`config.mk`:
```
export PLATFORM = ihp-sg13g2
export DESIGN_NAME = vend_ctrl
export DESIGN_NICKNAME = d
export VERILOG_FILES = /design/src/rtl/vend_pkg.sv /design/src/rtl/vend_timer.sv /design/src/rtl/vend_ctrl.sv
export SDC_FILE = /design/constraint.sdc
export NUM_CORES = 1
export LEC_CHECK = 0
export BUFFER_PORTS_ARGS = -buffer_cell sg13g2_buf_2
export CORE_MARGIN = 35
export CORE_UTILIZATION = 29
export CTS_CLUSTER_DIAMETER = 120
export DETAILED_ROUTE_END_ITERATION = 8
export HOLD_SLACK_MARGIN = 0.08
export MAX_ROUTING_LAYER = Metal4
export REMOVE_ABC_BUFFERS = 1
export SYNTH_ARGS = -nofsm -noshare
export SYNTH_HDL_FRONTEND = slang
export SYNTH_HIERARCHICAL = 1
export SYNTH_SLANG_ARGS = --single-unit
```
`constraint.sdc`:
```
create_clock -name clk_1ms -period 2.4 [get_ports clk_1ms]
set_input_delay 0.48 -clock clk_1ms [delete_from_list [all_inputs] [get_ports clk_1ms]]
set_output_delay 0.48 -clock clk_1ms [all_outputs]
set_load 0.005 [all_outputs]
```
`src/rtl/vend_pkg.sv`:
```
`default_nettype none
// ============================================================================
//  Module      : vend_pkg
//  Description : Shared constants for the vending machine sequencer: state
//                codes (also consumed by the display driver), product codes,
//                coin values and small decode helpers.
//  Revision    : 1.0 - initial release
// ============================================================================
package vend_pkg;

    // State codes as seen on the ps output
    localparam logic [2:0] c_ST_RESET   = 3'd0;
    localparam logic [2:0] c_ST_PRODSEL = 3'd1;
    localparam logic [2:0] c_ST_AMTSEL  = 3'd2;
    localparam logic [2:0] c_ST_DISP    = 3'd3;
    localparam logic [2:0] c_ST_CHNG    = 3'd4;
    localparam logic [2:0] c_ST_REFUND  = 3'd5;
    localparam logic [2:0] c_ST_STOCK   = 3'd6;

    typedef enum logic [2:0] {
        ST_RESET   = c_ST_RESET,
        ST_PRODSEL = c_ST_PRODSEL,
        ST_AMTSEL  = c_ST_AMTSEL,
        ST_DISP    = c_ST_DISP,
        ST_CHNG    = c_ST_CHNG,
        ST_REFUND  = c_ST_REFUND,
        ST_STOCK   = c_ST_STOCK
    } vend_state_e;

    // Product codes shown on the display; A..E are consecutive
    localparam logic [3:0] c_PROD_NONE = 4'h0;
    localparam logic [3:0] c_PROD_A    = 4'hA;
    localparam logic [3:0] c_PROD_B    = 4'hB;
    localparam logic [3:0] c_PROD_C    = 4'hC;
    localparam logic [3:0] c_PROD_D    = 4'hD;
    localparam logic [3:0] c_PROD_E    = 4'hE;
    localparam int         c_NUM_PROD  = 5;

    // Coin values in credit units
    localparam logic [3:0] c_COIN_1 = 4'd1;
    localparam logic [3:0] c_COIN_2 = 4'd2;
    localparam logic [3:0] c_COIN_5 = 4'd5;

    // Value of a coin pulse vector; zero when it is not exactly one coin
    function automatic logic [3:0] coin_value(input logic [2:0] coin);
        case (coin)
            3'b001:  coin_value = c_COIN_1;
            3'b010:  coin_value = c_COIN_2;
            3'b100:  coin_value = c_COIN_5;
            default: coin_value = 4'd0;
        endcase
    endfunction

    // Index of the lowest set product button (lowest index wins)
    function automatic logic [2:0] lowest_prod(input logic [4:0] btn);
        lowest_prod = 3'd0;
        for (int i = 4; i >= 0; i--) begin
            if (btn[i]) begin
                lowest_prod = 3'(i);
            end
        end
    endfunction

endpackage
`default_nettype wire

```
`src/rtl/vend_timer.sv`:
```
`default_nettype none
// ============================================================================
//  Module      : vend_timer
//  Description : Idle/hold tick counter with synchronous clear. Flags the last
//                tick of the idle timeout window and of the hold window so the
//                sequencer can leave the state on that edge.
//  Revision    : 1.0 - initial release
// ============================================================================
module vend_timer #(
    parameter int TIMEOUT_TICKS = 10000,
    parameter int HOLD_TICKS    = 2000
) (
    input  logic clk_1ms,
    input  logic rst,
    input  logic clr,
    output logic timeout,
    output logic hold_done
);

    localparam int             c_CW        = $clog2(TIMEOUT_TICKS + 1);
    localparam logic [c_CW-1:0] c_TO_LAST   = c_CW'(TIMEOUT_TICKS - 1);
    localparam logic [c_CW-1:0] c_HOLD_LAST = c_CW'(HOLD_TICKS - 1);

    logic [c_CW-1:0] r_count;

    // Count ticks since the last clear, saturating at full scale
    always_ff @(posedge clk_1ms) begin
        if (rst || clr) begin
            r_count <= '0;
        end else if (r_count != '1) begin
            r_count <= r_count + 1'b1;
        end
    end

    assign timeout   = (r_count == c_TO_LAST);
    assign hold_done = (r_count == c_HOLD_LAST);

endmodule
`default_nettype wire

```
`src/rtl/vend_ctrl.sv`:
```
`default_nettype none
// ============================================================================
//  Module      : vend_ctrl
//  Description : Vending machine sequencer. Tracks selection, credit and
//                per-product stock; issues dispense, change/refund and coin
//                reject pulses. All outputs are registered.
//  Revision    : 1.0 - initial release
// ============================================================================
module vend_ctrl
    import vend_pkg::*;
#(
    parameter int PRICE_A       = 5,
    parameter int PRICE_B       = 7,
    parameter int PRICE_C       = 10,
    parameter int PRICE_D       = 12,
    parameter int PRICE_E       = 15,
    parameter int INIT_STOCK    = 3,
    parameter int TIMEOUT_TICKS = 10000,
    parameter int HOLD_TICKS    = 2000
) (
    input  logic       clk_1ms,
    input  logic       rst,
    input  logic [4:0] prod_btn,
    input  logic [2:0] coin,
    input  logic       cancel,
    input  logic       restock,
    output logic [2:0] ps,
    output logic [3:0] curr_prod,
    output logic [3:0] curr_price,
    output logic [3:0] money,
    output logic       dispense,
    output logic [3:0] change_val,
    output logic       change_stb,
    output logic       coin_reject,
    output logic [3:0] led
);

    function automatic logic [3:0] price_of(input logic [2:0] idx);
        case (idx)
            3'd0:    price_of = 4'(PRICE_A);
            3'd1:    price_of = 4'(PRICE_B);
            3'd2:    price_of = 4'(PRICE_C);
            3'd3:    price_of = 4'(PRICE_D);
            3'd4:    price_of = 4'(PRICE_E);
            default: price_of = 4'd0;
        endcase
    endfunction

    vend_state_e r_state, w_state_nxt;
    logic [3:0]  r_money, w_money_nxt;
    logic [3:0]  r_curr_prod, w_prod_nxt;
    logic [3:0]  r_curr_price, w_price_nxt;
    logic [2:0]  r_sel_idx, w_idx_nxt;
    logic        r_dispense, w_dispense_nxt;
    logic        r_change_stb, w_stb_nxt;
    logic [3:0]  r_change_val, w_cval_nxt;
    logic        r_coin_reject, w_reject_nxt;
    logic        r_led_rej, r_led_disp, r_led_chg;
    logic        w_timer_clr, w_restock, w_stock_dec;
    logic        w_timeout, w_hold_done, w_entering_reset;

    logic [c_NUM_PROD-1:0][3:0] w_stock;
    logic [c_NUM_PROD-1:0]      w_empty;

    logic        w_coin_any, w_btn_any;
    logic [3:0]  w_coin_val;
    logic [4:0]  w_sum;
    logic [2:0]  w_btn_idx;
    logic [3:0]  w_btn_code;

    assign w_coin_any = |coin;
    assign w_coin_val = coin_value(coin);
    assign w_sum      = {1'b0, r_money} + {1'b0, w_coin_val};
    assign w_btn_any  = |prod_btn;
    assign w_btn_idx  = lowest_prod(prod_btn);
    assign w_btn_code = c_PROD_A + {1'b0, w_btn_idx};

    vend_timer #(
        .TIMEOUT_TICKS (TIMEOUT_TICKS),
        .HOLD_TICKS    (HOLD_TICKS)
    ) u_timer (
        .clk_1ms   (clk_1ms),
        .rst       (rst),
        .clr       (w_timer_clr),
        .timeout   (w_timeout),
        .hold_done (w_hold_done)
    );

    // Per-product stock counters; decrement is guarded so stock never wraps
    generate
        for (genvar gi = 0; gi < c_NUM_PROD; gi++) begin : g_stock
            logic [3:0] r_stock_cnt;
            // Load on reset/restock, drop one unit when this product vends
            always_ff @(posedge clk_1ms) begin
                if (rst || w_restock) begin
                    r_stock_cnt <= 4'(INIT_STOCK);
                end else if (w_stock_dec && (r_sel_idx == 3'(gi)) && (r_stock_cnt != 4'd0)) begin
                    r_stock_cnt <= r_stock_cnt - 4'd1;
                end
            end
            assign w_stock[gi] = r_stock_cnt;
            assign w_empty[gi] = (r_stock_cnt == 4'd0);
        end
    endgenerate

    // Next-state and next-output decode for the sequencer
    always_comb begin
        w_state_nxt    = r_state;
        w_money_nxt    = r_money;
        w_prod_nxt     = r_curr_prod;
        w_price_nxt    = r_curr_price;
        w_idx_nxt      = r_sel_idx;
        w_dispense_nxt = 1'b0;
        w_stb_nxt      = 1'b0;
        w_cval_nxt     = 4'd0;
        w_reject_nxt   = 1'b0;
        w_timer_clr    = 1'b0;
        w_restock      = 1'b0;
        w_stock_dec    = 1'b0;

        case (r_state)
            ST_RESET: begin
                if (w_btn_any) begin
                    w_prod_nxt = w_btn_code;
                    w_idx_nxt  = w_btn_idx;
                    if (w_stock[w_btn_idx] != 4'd0) begin
                        w_state_nxt = ST_PRODSEL;
                        w_price_nxt = price_of(w_btn_idx);
                    end else begin
                        w_state_nxt = ST_STOCK;
                    end
                end
                w_reject_nxt = w_coin_any;
                w_restock    = restock;
            end

            ST_PRODSEL: begin
                w_timer_clr = w_btn_any | w_coin_any | cancel;
                if (cancel) begin
                    w_state_nxt  = ST_RESET;
                    w_prod_nxt   = c_PROD_NONE;
                    w_price_nxt  = 4'd0;
                    w_reject_nxt = w_coin_any;
                end else if (w_btn_any) begin
                    // Reselect: coins arriving alongside a button are returned
                    w_prod_nxt   = w_btn_code;
                    w_idx_nxt    = w_btn_idx;
                    w_reject_nxt = w_coin_any;
                    if (w_stock[w_btn_idx] != 4'd0) begin
                        w_price_nxt = price_of(w_btn_idx);
                    end else begin
                        w_state_nxt = ST_STOCK;
                        w_price_nxt = 4'd0;
                    end
                end else if (w_coin_any) begin
                    if (w_coin_val != 4'd0) begin
                        w_state_nxt = ST_AMTSEL;
                        w_money_nxt = w_coin_val;
                    end else begin
                        w_reject_nxt = 1'b1;
                    end
                end else if (w_timeout) begin
                    w_state_nxt = ST_RESET;
                    w_prod_nxt  = c_PROD_NONE;
                    w_price_nxt = 4'd0;
                end
            end

            ST_AMTSEL: begin
                // Credit reached the price on the previous edge: vend now
                if (r_money >= r_curr_price) begin
                    w_dispense_nxt = 1'b1;
                    w_stock_dec    = 1'b1;
                    w_reject_nxt   = w_coin_any;
                    if (r_money == r_curr_price) begin
                        w_state_nxt = ST_DISP;
                    end else begin
                        w_state_nxt = ST_CHNG;
                        w_stb_nxt   = 1'b1;
                        w_cval_nxt  = r_money - r_curr_price;
                    end
                end else if (cancel || (!w_coin_any && w_timeout)) begin
                    w_state_nxt  = ST_REFUND;
                    w_stb_nxt    = 1'b1;
                    w_cval_nxt   = r_money;
                    w_reject_nxt = w_coin_any;
                end else if (w_coin_any) begin
                    if ((w_coin_val != 4'd0) && (w_sum <= 5'd15)) begin
                        w_money_nxt = w_sum[3:0];
                        w_timer_clr = 1'b1;
                    end else begin
                        w_reject_nxt = 1'b1;
                    end
                end
            end

            ST_DISP, ST_CHNG, ST_REFUND, ST_STOCK: begin
                w_reject_nxt = w_coin_any;
                if (w_hold_done) begin
                    w_state_nxt = ST_RESET;
                    w_money_nxt = 4'd0;
                    w_prod_nxt  = c_PROD_NONE;
                    w_price_nxt = 4'd0;
                end
            end

            default: begin
                w_state_nxt = ST_RESET;
                w_money_nxt = 4'd0;
                w_prod_nxt  = c_PROD_NONE;
                w_price_nxt = 4'd0;
            end
        endcase

        if (w_state_nxt != r_state) begin
            w_timer_clr = 1'b1;
        end
    end

    assign w_entering_reset = (w_state_nxt == ST_RESET) && (r_state != ST_RESET);

    // Sequencer state, datapath and output registers
    always_ff @(posedge clk_1ms) begin
        if (rst) begin
            r_state       <= ST_RESET;
            r_money       <= 4'd0;
            r_curr_prod   <= c_PROD_NONE;
            r_curr_price  <= 4'd0;
            r_sel_idx     <= 3'd0;
            r_dispense    <= 1'b0;
            r_change_stb  <= 1'b0;
            r_change_val  <= 4'd0;
            r_coin_reject <= 1'b0;
            r_led_rej     <= 1'b0;
            r_led_disp    <= 1'b0;
            r_led_chg     <= 1'b0;
        end else begin
            r_state       <= w_state_nxt;
            r_money       <= w_money_nxt;
            r_curr_prod   <= w_prod_nxt;
            r_curr_price  <= w_price_nxt;
            r_sel_idx     <= w_idx_nxt;
            r_dispense    <= w_dispense_nxt;
            r_change_stb  <= w_stb_nxt;
            r_change_val  <= w_cval_nxt;
            r_coin_reject <= w_reject_nxt;
            r_led_rej     <= (r_led_rej  & ~w_entering_reset) | w_reject_nxt;
            r_led_disp    <= (r_led_disp & ~w_entering_reset) | w_dispense_nxt;
            r_led_chg     <= (r_led_chg  & ~w_entering_reset) | w_stb_nxt;
        end
    end

    assign ps          = r_state;
    assign curr_prod   = r_curr_prod;
    assign curr_price  = r_curr_price;
    assign money       = r_money;
    assign dispense    = r_dispense;
    assign change_val  = r_change_val;
    assign change_stb  = r_change_stb;
    assign coin_reject = r_coin_reject;
    assign led         = {r_led_rej, r_led_disp, r_led_chg, |w_empty};

endmodule
`default_nettype wire

```
# [Word level (Yosys, flattened, before mapping)]
# Index checks and enable logic that the tools add are counted.
[totals] elab_cells=193 ff_bits=62 output_inout_bits=26 input_bits=12
[op_classes] n_eq_ne=35 muxes=72 n_reduce_logical=45 addsub=9 n_lt_le_gt_ge=3 bitwise=11
[op_table] op="$mux W4" count=23
[op_table] op="$mux W3" count=19
[op_table] op="$pmux W4 S4" count=3
[op_table] op="$reduce_bool A4 Y1" count=7
[op_table] op="$eq A3 B2 Y1 const B" count=7
[op_table] op="$logic_not A4 Y1" count=5
[op_table] op="$mux W1" count=20
[op_table] op="$ne A2 B2 Y1 const B" count=10
[op_table] op="$pmux W4 S5" count=1
[op_table] op="$sub A4 B1 Y4 const B" count=5
[op_table] op="$eq A3 B3 Y1 const B" count=6
[op_table] op="$reduce_or A5 Y1" count=3
[op_table] op="$add A14 B1 Y14 const B" count=1
[op_table] op="$eq A14 B11 Y1 const B" count=1
[op_table] op="$eq A14 B14 Y1 const B" count=1
[op_table] op="$ne A14 B14 Y1 const B" count=1
[op_table] op="$logic_and A1 B1 Y1" count=13
[op_table] op="$bmux W4 S3" count=1
[op_table] op="$eq A3 B1 Y1 const B" count=4
[op_table] op="$logic_not A3 Y1" count=4
[op_table] op="$pmux W3 S4" count=1
[op_table] op="$reduce_and A10 Y1" count=1
[op_table] op="$pmux W3 S3" count=1
[op_table] op="$ne A4 B4 Y1 const B" count=2
[op_table] op="other kinds (25)" count=35

# [Logic depth before layout (Yosys ltp)]
# Gate-level depths: netlist of run 1.
[logic_depth] ltp_word=17 ltp_mapped=16

# [Modules after synthesis]
# Netlist of run 1, hierarchy kept.
[by_module_without_submodules] mod="vend_ctrl" seq_area_each_um2=2351.5 cells_per_inst=381 instances=1 area_each_um2=5450.0
[by_module_without_submodules] mod="vend_timer" seq_area_each_um2=685.8 cells_per_inst=82 instances=1 area_each_um2=1349.9

# [Least setup slack after synthesis of run 1]
# OpenSTA, ideal clock, no wires.
[synth_path] kind="input port to flip-flop" startpoint="in prod_btn[1]" endpoint="reg u_timer.r_count[9]" setup_ns=0.118 stages=13 path_slack_ns=0.441 arrival_time_ns=1.841 required_time_ns=2.282 path_cell_list="or2_1 -> buf_1 -> nor3_2 -> a221oi_1 -> nand2b_1 -> a21oi_1 -> or3_1 -> a21oi_1 -> nand2b_1 -> or2_1 -> buf_1 -> nor2_1 -> mux2_1"
[synth_between] elab_chain_cells=12 elab_cells_between_ends=18 classes_between="eq/ne (1); mux (12); bitwise (2); reduce/logical (3)"
[synth_lines] element="start, declared" line_no="vend_ctrl.sv:23" rtl="input logic [4:0] prod_btn,"
[synth_lines] element="$mux W3 (2 in a row)" line_no="vend_pkg.sv:58" rtl="if (btn[i]) begin"
[synth_lines] element="$bmux W4 S3" line_no="vend_ctrl.sv:126, vend_ctrl.sv:149"
[synth_lines] element="$mux W4 (not written as such)" line_no="vend_ctrl.sv:126, vend_ctrl.sv:149"
[synth_lines] element="$reduce_bool A4 Y1" line_no="vend_ctrl.sv:126, vend_ctrl.sv:149"
[synth_lines] element="$mux W3" line_no="vend_ctrl.sv:149" rtl="if (w_stock[w_btn_idx] != 4'd0) begin"
[synth_lines] element="$mux W3" line_no="vend_ctrl.sv:144" rtl="end else if (w_btn_any) begin"
[synth_lines] element="$mux W3" line_no="vend_ctrl.sv:139" rtl="if (cancel) begin"
[synth_lines] element="$pmux W3 S4" line_no="vend_ctrl.sv:121" rtl="case (r_state)"
[synth_lines] element="$ne A3 B3 Y1" line_no="vend_ctrl.sv:215" rtl="if (w_state_nxt != r_state) begin"
[synth_lines] element="$mux W1 *" line_no="vend_ctrl.sv:215"
[synth_lines] element="via w_timer_clr" line_no="vend_ctrl.sv:59" rtl="logic w_timer_clr, w_restock, w_stock_dec;"
[synth_lines] element="$logic_or A1 B1 Y1 *" line_no="vend_timer.sv:28" rtl="if (rst || clr) begin"
[synth_lines] element="end signal, assigned" line_no="vend_timer.sv:31" rtl="r_count <= r_count + 1'b1;"
[synth_lines] element="end, declared" line_no="vend_timer.sv:24" rtl="logic [c_CW-1:0] r_count;"
# The timed path passes the listed nets; every way through them passes the cells marked *. The select of a mux whose other input is x is not followed.
# A chain may end at the register's enable or synchronous reset.

# [Final worst setup path of run 1]
[layout_path] startpoint="reg u_timer.r_count[0]" endpoint="reg u_timer.r_count[10]"
[layout_between] elab_chain_cells=9 elab_cells_between_ends=20 classes_between="add/sub (1); eq/ne (4); mux (12); reduce/logical (3)"
[layout_lines] element="$eq A14 B14 Y1 *" line_no="vend_timer.sv:35" rtl="assign timeout = (r_count == c_TO_LAST);"
[layout_lines] element="via w_timeout" line_no="vend_ctrl.sv:60" rtl="logic w_timeout, w_hold_done, w_entering_reset;"
[layout_lines] element="$mux W3 / $logic_and A1 B1 Y1 (equally long branches)" line_no="vend_ctrl.sv:162, vend_ctrl.sv:182"
[layout_lines] element="$mux W3 / $logic_or A1 B1 Y1 (equally long branches)" line_no="vend_ctrl.sv:155, vend_ctrl.sv:182"
[layout_lines] element="$mux W3 (on tied branches)" line_no="vend_ctrl.sv:144, vend_ctrl.sv:182"
[layout_lines] element="$mux W3 (on tied branches)" line_no="vend_ctrl.sv:139, vend_ctrl.sv:171"
[layout_lines] element="$pmux W3 S4" line_no="vend_ctrl.sv:121"
[layout_lines] element="$ne A3 B3 Y1" line_no="vend_ctrl.sv:215"
[layout_lines] element="$mux W1 *" line_no="vend_ctrl.sv:215"
[layout_lines] element="via w_timer_clr" line_no="vend_ctrl.sv:59"
[layout_lines] element="$logic_or A1 B1 Y1 *" line_no="vend_timer.sv:28"
# The timed path passes the listed nets; every way through them passes the cells marked *.

==> results of run 1 <==
-- area by class of cell --
cell class	instances	area [um2]
clock buffer	17	749
timing repair buffer	65	539
tie	62	450
sequential	62	3040
multi-input combinational	353	3450
inverter	28	152
fill	1461	14100
clock inverter	2	10.9
-- synthesized netlist by cell type --
| cell type | number |
|---|---|
| nand3_1 | 15 |
| nand4_1 | 13 |
| nor2_1 | 43 |
| a221oi_1 | 10 |
| inv_1 | 28 |
| nand3b_1 | 3 |
| xnor2_1 | 7 |
| nand2_1 | 34 |
| xor2_1 | 2 |
| or4_1 | 3 |
| buf_2 | 1 |
| buf_1 | 15 |
| tiehi | 2 |
| nor3_2 | 2 |
| buf_4 | 2 |
| and3_1 | 4 |
| or2_1 | 12 |
| nor3_1 | 18 |
| nor4_1 | 12 |
| and4_1 | 2 |
| a21o_1 | 7 |
| or3_2 | 3 |
| mux2_1 | 4 |
| nor4_2 | 2 |
| nor2b_1 | 15 |
| a21oi_1 | 52 |
| dfrbpq_1 | 62 |
| and2_1 | 8 |
| a22oi_1 | 13 |
| or3_1 | 7 |
| nor2b_2 | 2 |
| a21oi_2 | 2 |
| nand2b_1 | 21 |
| o21ai_1 | 37 |
-- cells in the final DEF (no fill, tap or decap), types with 3 or more instances in the layout --
cell,instances
dfrbpq_1,62
tiehi,62
a21oi_1,52
nor2_1,43
o21ai_1,37
buf_2,37
nand2_1,34
inv_1,30
buf_1,28
nand2b_1,21
nor3_1,18
buf_16,16
nor2b_1,15
nand3_1,15
nand4_1,13
a22oi_1,13
nor4_1,12
or2_1,12
a221oi_1,10
and2_1,8
a21o_1,7
xnor2_1,7
or3_1,7
mux2_1,4
and3_1,4
nand3b_1,3
or4_1,3
or3_2,3
-- routing by layer --
layer / track usage (%) / share of wire, % / vias up / wire length (um)
Metal5: - / 0 / - / 0
Metal4: 0 / 4.3 / 0 / 636
Metal1: - / - / 1886 / -
Metal3: 5.89 / 41 / 141 / 6090
Metal2: 10.7 / 54 / 1669 / 7970
-- critical path: cells and delay by family (launching register included) --
kind / cells / cell delay [ps]
simple gates: 6 / 840
compound gates: 6 / 770
flops: 1 / 230
buf+inv: 2 / 210
-- how the worst max path moves through the flow --
stage                  startpoint                  end  slack [ps]
2_1_floorplan         prod_btn[3]   u_timer/r_count[9]         500
3_3_place_gp   u_timer/r_count[0]            r_led_rej         270
3_5_place_dp          prod_btn[1]   u_timer/r_count[9]         220
4_1_cts        u_timer/r_count[0]   u_timer/r_count[9]         230
5_1_grt        u_timer/r_count[0]   u_timer/r_count[9]         0.9
6_report       u_timer/r_count[0]  u_timer/r_count[10]         210
-- state kept, by name, summed over array words and instances (netlist names) --
signal / count
r_led_chg: 1
r_sel_idx: 3
curr_prod: 4
coin_reject: 1
dispense: 1
ps: 3
r_led_disp: 1
change_stb: 1
curr_price: 4
change_val: 4
g_stock.r_stock_cnt: 20
r_led_rej: 1
money: 4
u_timer/r_count: 14
-- through the flow --
step	std cells	hold WS (ps)	power, mW
CTS	589	283	3.07
global placement	570	270	1.67
finish	589	281	3.04
detailed placement	570	277	1.67
floorplan	505	259	1.58
global route	589	305	3.14
-- report_power, final --
part	total, mW	internal [mW]	switching, mW
combinational	0.236	0.0900	0.146
clock	1.38	0.998	0.383
sequential	1.42	1.41	0.0186
-- cells by family (layout without fill, tap and decap cells) --
group,count (synthesis),count (layout),synth area share [%]
AOI/OAI and AO/OA,121,121,17.8
xor gates and xnor gates,9,9,1.92
buffers and inverters,46,112,4.40
DFF,62,62,44.7
muxes,4,4,1.07
other,2,62,0.213
and+or+nand+nor,219,219,29.9
==> reports/summary.txt, run 1 <==
Outcome: finished, violations left
Failing checks: max-fanout violations
Antenna violations before repair: 0
Reg-to-reg critical path endpoint: u_timer/r_count[10]
Post-DR wirelength/cell: 25.0 um
Max_slew headroom: 84.6%
Crit path time final: 2190 ps
Clock latency on the worst-skew pair: 300 ps
#FFs+latches synth: 62
Number of max-cap violations: 0
Setup WS post-layout: 208 ps
Ant diodes: 0
Static Leak: 916 nW
FF-to-FF path depth: 14
DRC Markers: 0
Placed cell areas: 0.00763 mm2
Ys Warns: 4
Cts bufs inserted: 17
Clock Sinks: 62
Critical path's slowest cell: a21o_1
Worst-path maximum fanout: 7
CP cell instances: nand4_1 > nor2_1 > nand2_1 > nor4_1 > a21o_1 > inv_1 > a21oi_1 > a22oi_1 > o21ai_1 > a22oi_1 > nand2b_1 > or2_1 > buf_1 > a221oi_1
Final WL: 14700 um
Row count: 39
Worst-Margin Slew: 387 ps
Sink of the worst hold path: g_stock[2].r_stock_cnt[3]
Cell area after layout: 0.00839 mm2
Top post-synthesis cells by area: dfrbpq_1, a21oi_1, o21ai_1, nor2_1, nand2_1
Starting Density: 30.2%
Post-DP HPWL: 11500 um
Top-area cell type share of the netlist area: 44.7%
Final Net Count: 601
Proportion of layout cells with a drive suffix above 1: 11.0%
GRT Util Overall: 5.57%
Req. time, crit path: 2560 ps
DP Worst Slack: 216 ps
Die height: 223 um
WP data arrival: 2350 ps
Worst VDD drop: 0.00485 V
WHS Path Cells: 2
Fin. Hold Viols: 0
Global route overflow: 0
RePlAce Congestion: 0.605
Post-Synthesis Cells: 463
Root Buffer: buf_8
Reg2reg start: u_timer/r_count[0]
Crit Path Class: flop to flop
Core area: 0.0225 mm2
Die area: 0.0498 mm2
Mapped cell area: 0.00680 mm2
CP max stage delay: 280 ps
Area delta synth->final: 23.3%
Post-CTS Setup Repair Bufs: 0
I/O Pins: 38
Clock transition at path regs: 30 ps
First-pass GRT wire length: 22900 um
Port bufs: 37
Crit start category: flop
Final setup violation count: 0
Register area share after synthesis: 44.7%
CTS resizes: 0
Netlist cell types: 34
HP Class: flop to flop
DR vias: 3696
Final core occ: 37.3%
Final cycle utilization of the critical path: 91.3%
Post-synthesis cell type with the largest combined area: dfrbpq_1
TritonRoute pass-1 iters: 5
Clock Path Buffers: 2
Most frequent CP cell: a22oi_1
Setup Skew: 8.83 ps
Hold Crit Start: g_stock[2].r_stock_cnt[3]
Max-fanout violation count: 1
RSZ-0062 raised after global routing: false
Largest net degree at the start of global routing: 17
Die X: 223 um
Synth Area per Inst: 14.7 um2
Maximum clock frequency: 456 MHz
Setup TNS: 0 ps
CTS Hold Bufs: 0
Tap Cells: 0
Register-to-register setup slack: 210 ps
H-tree depth: 4
CTS tree: built
Vias in the first global route: 3496
Starting DRT DRC Count: 267
Slew Limit Fails: 0
DR vias/cell: 6.28
Pwr/cell area: 363 mW/mm2
Post-DRT Antenna Nets: 0
Crit. End Element: flop
(Power assumes the default switching activity.)
==> inputs of run 2 (changes only) <==
--- a/config.mk
+++ b/config.mk
@@ -12,6 +12,7 @@
 export DETAILED_ROUTE_END_ITERATION = 8
 export HOLD_SLACK_MARGIN = 0.08
 export MAX_ROUTING_LAYER = Metal4
+export RECOVER_POWER = 50
 export REMOVE_ABC_BUFFERS = 1
 export SYNTH_ARGS = -nofsm -noshare
 export SYNTH_HDL_FRONTEND = slang
==> reports/summary.txt, run 2 (synthesized netlist as in run 1, its figures left out) <==
Multi-input logic area: 0.00344 mm2
Crit path time final: 2190 ps
Final WL: 14700 um
RSZ-0062 raised after global routing: false
CP max stage delay: 280 ps
HP Class: flop to flop
Post-DP HPWL: 11500 um
Largest net degree at the start of global routing: 17
Metal4 routed WL: 584 um
Antenna violations before repair: 0
WHS Path Cells: 2
Routed wl Metal3: 6100 um
Fin. Hold Viols: 0
Cts bufs inserted: 17
Crit start category: flop
Die X: 223 um
Tap Cells: 0
Crit. End Element: flop
CTS Hold Bufs: 0
Outcome: finished, violations left
Ant diodes: 0
TritonRoute pass-1 iters: 4
Core area: 0.0225 mm2
I/O Pins: 38
Worst-path maximum fanout: 7
FF-to-FF path depth: 14
Max reg flops: 20
Setup Skew: 8.82 ps
Post-DR wirelength/cell: 24.9 um
Wl on Metal2: 7990 um
Final cycle utilization of the critical path: 91.1%
Area delta synth->final: 22.4%
Max_slew headroom: 82.1%
DR vias: 3695
Worst VDD drop: 0.00485 V
Sink of the worst hold path: g_stock[2].r_stock_cnt[3]
Clock Sinks: 62
Req. time, crit path: 2580 ps
First-pass GRT wire length: 22900 um
RePlAce Congestion: 0.605
Register-to-register setup slack: 210 ps
Hold Crit Start: g_stock[2].r_stock_cnt[3]
Worst-Margin Slew: 448 ps
Power Total: 3.04 mW
WP data arrival: 2360 ps
Max-fanout violation count: 1
GRT Util Overall: 5.57%
Die height: 223 um
Final setup violation count: 0
Placed cell areas: 0.00763 mm2
Maximum clock frequency: 457 MHz
H-tree depth: 4
Setup TNS: 0 ps
Pwr/cell area: 365 mW/mm2
Starting Density: 30.2%
Slew Limit Fails: 0
Setup WS post-layout: 213 ps
Port bufs: 37
Fill cells: 1474
DRC Markers: 0
Most frequent cells in the layout: dfrbpq_1, tiehi, buf_1
Proportion of layout cells with a drive suffix above 1: 6.11%
DP Worst Slack: 216 ps
Starting DRT DRC Count: 284
Row count: 39
Crit Path Class: flop to flop
Reg2reg start: u_timer/r_count[0]
Root Buffer: buf_8
Global route overflow: 0
Final Net Count: 601
CTS tree: built
Cell area after layout: 0.00833 mm2
Clock latency on the worst-skew pair: 300 ps
CP cell instances: nand4_1 > nor2_1 > nand2_1 > nor4_1 > a21o_1 > inv_1 > a21oi_1 > a22oi_1 > o21ai_1 > a22oi_1 > nand2b_1 > nor2_1 > and2_1 > mux2_1
Register Area: 0.00304 mm2
DR vias/cell: 6.27
Post-DRT Antenna Nets: 0
Largest regs: g_stock.r_stock_cnt x20, u_timer/r_count x14
Post-CTS Setup Repair Bufs: 0
Placed Cells: 570
Reg-to-reg critical path endpoint: u_timer/r_count[9]
Non-filler instance count after layout: 589
Failing checks: max-fanout violations
Vias in the first global route: 3496
Die area: 0.0498 mm2
Critical path's slowest cell: a21o_1
Top reg by flops: g_stock.r_stock_cnt
Clock Path Buffers: 2
CTS resizes: 0
Clock transition at path regs: 30 ps
Number of max-cap violations: 0
Static Leak: 915 nW
[run 2: changes by cell type in the layout (fill, tap and decap cells not counted)]
cell,before,now
a21oi_1,52,53
a21oi_2,2,1
buf_1,28,55
buf_2,37,10
nor3_1,18,19
nor3_2,2,1
[run 2: report_power, final]
part	total [mW]	internal [mW]	switching, mW
Sequential	1.42	1.41	0.0181
Combinational	0.231	0.0855	0.146
Clock	1.38	0.998	0.382
[run 2: through the flow]
stage	utilization (%)	hold WS [ps]
global placement	33.9	270
finish	37.0	281
detailed placement	33.9	277
CTS	37.3	283
floorplan	-	259
global route	37.0	305
[run 2: routing by layer]
| layer | global-route usage, % | share of wire (%) | vias up |
|---|---|---|---|
| Metal1 | - | - | 1885 |
| Metal2 | 10.7 | 54 | 1679 |
| Metal3 | 5.89 | 42 | 131 |
| Metal4 | 0 | 4.0 | 0 |
| Metal5 | - | 0 | - |
[run 2: worst max-delay path: cells and delay by family, from the launching register on]
kind | cells | cell delay (ps)
simple gates | 7 | 1010
compound gates | 5 | 670
flops | 1 | 230
mux | 1 | 90
buf+inv | 1 | 60
[run 2: area by class of cell]
class / instances / area share (%)
clock buffer: 17 / 9.00
clock inverter: 2 / 0.131
inverter: 28 / 1.83
multi-input combinational: 353 / 41.3
sequential: 62 / 36.5
tie: 62 / 5.40
timing repair buffer: 65 / 5.88
[run 2: worst max path at each step]
stage	start	end	cells after the start
4_1_cts	u_timer/r_count[0]	u_timer/r_count[9]	14
2_1_floorplan	prod_btn[3]	u_timer/r_count[9]	11
3_5_place_dp	prod_btn[1]	u_timer/r_count[9]	12
3_3_place_gp	u_timer/r_count[0]	r_led_rej	12
6_report	u_timer/r_count[0]	u_timer/r_count[9]	14
5_1_grt	u_timer/r_count[0]	u_timer/r_count[9]	14
==> inputs of run 3 (changes only) <==
--- a/config.mk
+++ b/config.mk
@@ -5,6 +5,7 @@
 export SDC_FILE = /design/constraint.sdc
 export NUM_CORES = 1
 export LEC_CHECK = 0
+export ABC_AREA = 1
 export BUFFER_PORTS_ARGS = -buffer_cell sg13g2_buf_2
 export CORE_MARGIN = 35
 export CORE_UTILIZATION = 29
==> reports/summary.txt, run 3 <==
Outcome: finished, violations left
Failing checks: max-fanout violations
Post-Synthesis Cells: 495
Ys Warns: 4
Multi-input logic area: 0.00315 mm2
H-tree depth: 4
Number of max-cap violations: 0
Tap Cells: 0
Worst-path maximum fanout: 8
I/O Pins: 38
Core area: 0.0224 mm2
Top post-synthesis cells by area: dfrbpq_1, nand2_1, nor2_1, a21oi_1, inv_1
#FFs+latches synth: 62
Die X: 222 um
Root Buffer: buf_8
DR vias: 3226
WHS: 281 ps
Max-fanout violation count: 1
CP max stage delay: 200 ps
Crit path time final: 2130 ps
Top_reg_cell synth: dfrbpq_1
Global route overflow: 0
Most numerous cell in the Yosys netlist: nand2_1
Post-synth top cells: nand2_1, inv_1, nor2_1
Setup Skew: 5.77 ps
Crit Path Class: flop to flop
Clock transition at path regs: 30 ps
Vias in the first global route: 3266
Placed Cells: 591
Max reg flops: 20
Largest net degree at the start of global routing: 17
Fill cells: 1494
Post-synthesis cell type with the largest combined area: dfrbpq_1
Slew Limit Fails: 0
Final Net Count: 623
Port bufs: 37
Post-DP HPWL: 10100 um
Maximum clock frequency: 470 MHz
Largest regs: g_stock.r_stock_cnt x20, u_timer/r_count x14
Switch share: 26.5%
Pwr/cell area: 478 mW/mm2
Starting DRT DRC Count: 152
DRC Markers: 0
Crit. End Element: flop
HP Class: flop to flop
CP cell instances: nand2_2 > nor3_2 > nand3_1 > nor4_1 > nor2b_1 > nor2_1 > nand2_1 > nor2_1 > nor2_1 > nand2_1 > nand3_1 > nand2_1 > o21ai_1 > nand3_1 > nor2_1 > inv_1 > buf_2 > a21oi_1
Fin. Hold Viols: 0
Internal Pwr Total: 2.86 mW
Critical path's slowest cell: dfrbpq_1
CTS Hold Bufs: 0
Static Leak: 917 nW
Ant diodes: 0
RePlAce Congestion: 0.611
Register area share after synthesis: 45.4%
Crit start category: flop
Max_slew headroom: 84.8%
Gate power share: 22.7%
Final WL: 12500 um
GRT Util Overall: 4.76%
Starting Density: 29.9%
Die area: 0.0492 mm2
Area delta synth->final: 21.8%
Top-area cell type share of the netlist area: 45.4%
Clock Path Buffers: 2
Cts bufs inserted: 17
Final setup violation count: 0
Synth Area per Inst: 13.5 um2
Most common cell after layout, fill and taps aside: nand2_1
Mapped cell area: 0.00669 mm2
Worst-Margin Slew: 381 ps
Clock Power Share: 35.1%
Post-DRT Antenna Nets: 0
Clock Sinks: 62
Most frequent CP cell: nor2_1
Register Area: 0.00304 mm2
Sw power: 1.03 mW
First-pass GRT wire length: 19200 um
Proportion of layout cells with a drive suffix above 1: 10.1%
Die height: 222 um
Final cycle utilization of the critical path: 88.7%
WP data arrival: 2290 ps
Antenna violations before repair: 0
Non-filler instance count after layout: 611
TritonRoute pass-1 iters: 4
Clock latency on the worst-skew pair: 290 ps
Worst VDD drop: 0.0212 V
Flop pwr share: 42.2%
Top reg by flops: g_stock.r_stock_cnt
Most frequent cells in the layout: nand2_1, inv_1, nor2_1
Row count: 39
Worst path top cell family by delay: simple AND/OR/NAND/NOR gates
Worst Path Buf+Inv: 2
DR vias/cell: 5.28
CTS tree: built
Post-DR wirelength/cell: 20.5 um
Req. time, crit path: 2560 ps
Netlist cell types: 32
==> run 3: changes by cell type after synthesis, moves of 18 or more <==
cell     before  now
nand3_1      15   36
nor2_1       43   65
inv_1        28   68
o21ai_1      37   19
nand2_1      34   87
==> run 3: final cells by class <==
type                    instances  share of cell area, %
tie cells                      62                   5.52
multi-input cells             351                   38.7
flip-flops and latches         62                   37.3
clock inverters                 2                  0.134
inverters                      72                   4.92
repair buffers                 45                   4.30
clock buffers                  17                   9.19
==> run 3: power by group through the flow <==
stage	sequential (mW)	clock, mW	combinational [mW]
floorplan	1.63	0	0.638
global placement	1.66	0	0.915
detailed placement	1.66	0	0.915
CTS	1.65	1.39	0.919
global route	1.66	1.44	1.01
finish	1.65	1.37	0.884
==> run 3: worst register-to-register path: stages, from the launching register on <==
cell      delay [ps]
dfrbpq_1         200
nand2_2           80
nor3_2           130
nand3_1          150
nor4_1           150
nor2b_1          160
nor2_1           100
nand2_1           80
nor2_1            50
nor2_1            80
nand2_1           60
nand3_1           70
nand2_1           60
o21ai_1           90
nand3_1           90
nor2_1           100
inv_1            120
buf_2            140
a21oi_1           80
==> run 3: logic make-up after synthesis <==
| kind of cell | after synthesis | synth area share [%] |
|---|---|---|
| simple gates | 266 | 34.2 |
| buf+inv | 80 | 6.99 |
| compound gates | 69 | 9.70 |
| flops | 62 | 45.4 |
| xor+xnor | 16 | 3.47 |
| other cells | 2 | 0.217 |
==> run 3: metrics by stage <==
stage	setup slack (ps)	area [um2]	total power, mW	util, %	TNS, ps
final	270	8150	3.89	36.4	0
after floorplan	643	7060	2.27	-	0
after global routing	-8.58	8150	4.10	36.4	-10.3
after CTS	218	8210	3.96	36.7	0
after detailed placement	231	7450	2.58	33.3	0
after global placement	296	7450	2.58	33.3	0
==> run 3: timing repair <==
| item | 4_1_cts | 5_1_grt |
|---|---|---|
| endpoints found under the setup margin | 0 | 8 |
| gates resized for setup | 0 | 1 |
| setup buffers | 0 | 1 |
==> run 3: metal layers <==
layer / vias up / global-route usage, % / routed length (um)
Metal1: 1801 / - / -
Metal2: 1392 / 8.11 / 6710
Metal3: 33 / 5.89 / 5570
Metal4: 0 / 0 / 232
Metal5: - / - / 0
==> run 3: path summary, 6_finish.rpt <==
path / cells after the start / to / start / slack [ps]
max: 18 / u_timer/r_count[8] / u_timer/r_count[0] / 270
min reg2reg: 1 / g_stock[0].r_stock_cnt[3] / g_stock[0].r_stock_cnt[3] / 280
max reg2reg: 18 / u_timer/r_count[8] / u_timer/r_count[0] / 270
min: 1 / g_stock[0].r_stock_cnt[3] / g_stock[0].r_stock_cnt[3] / 280
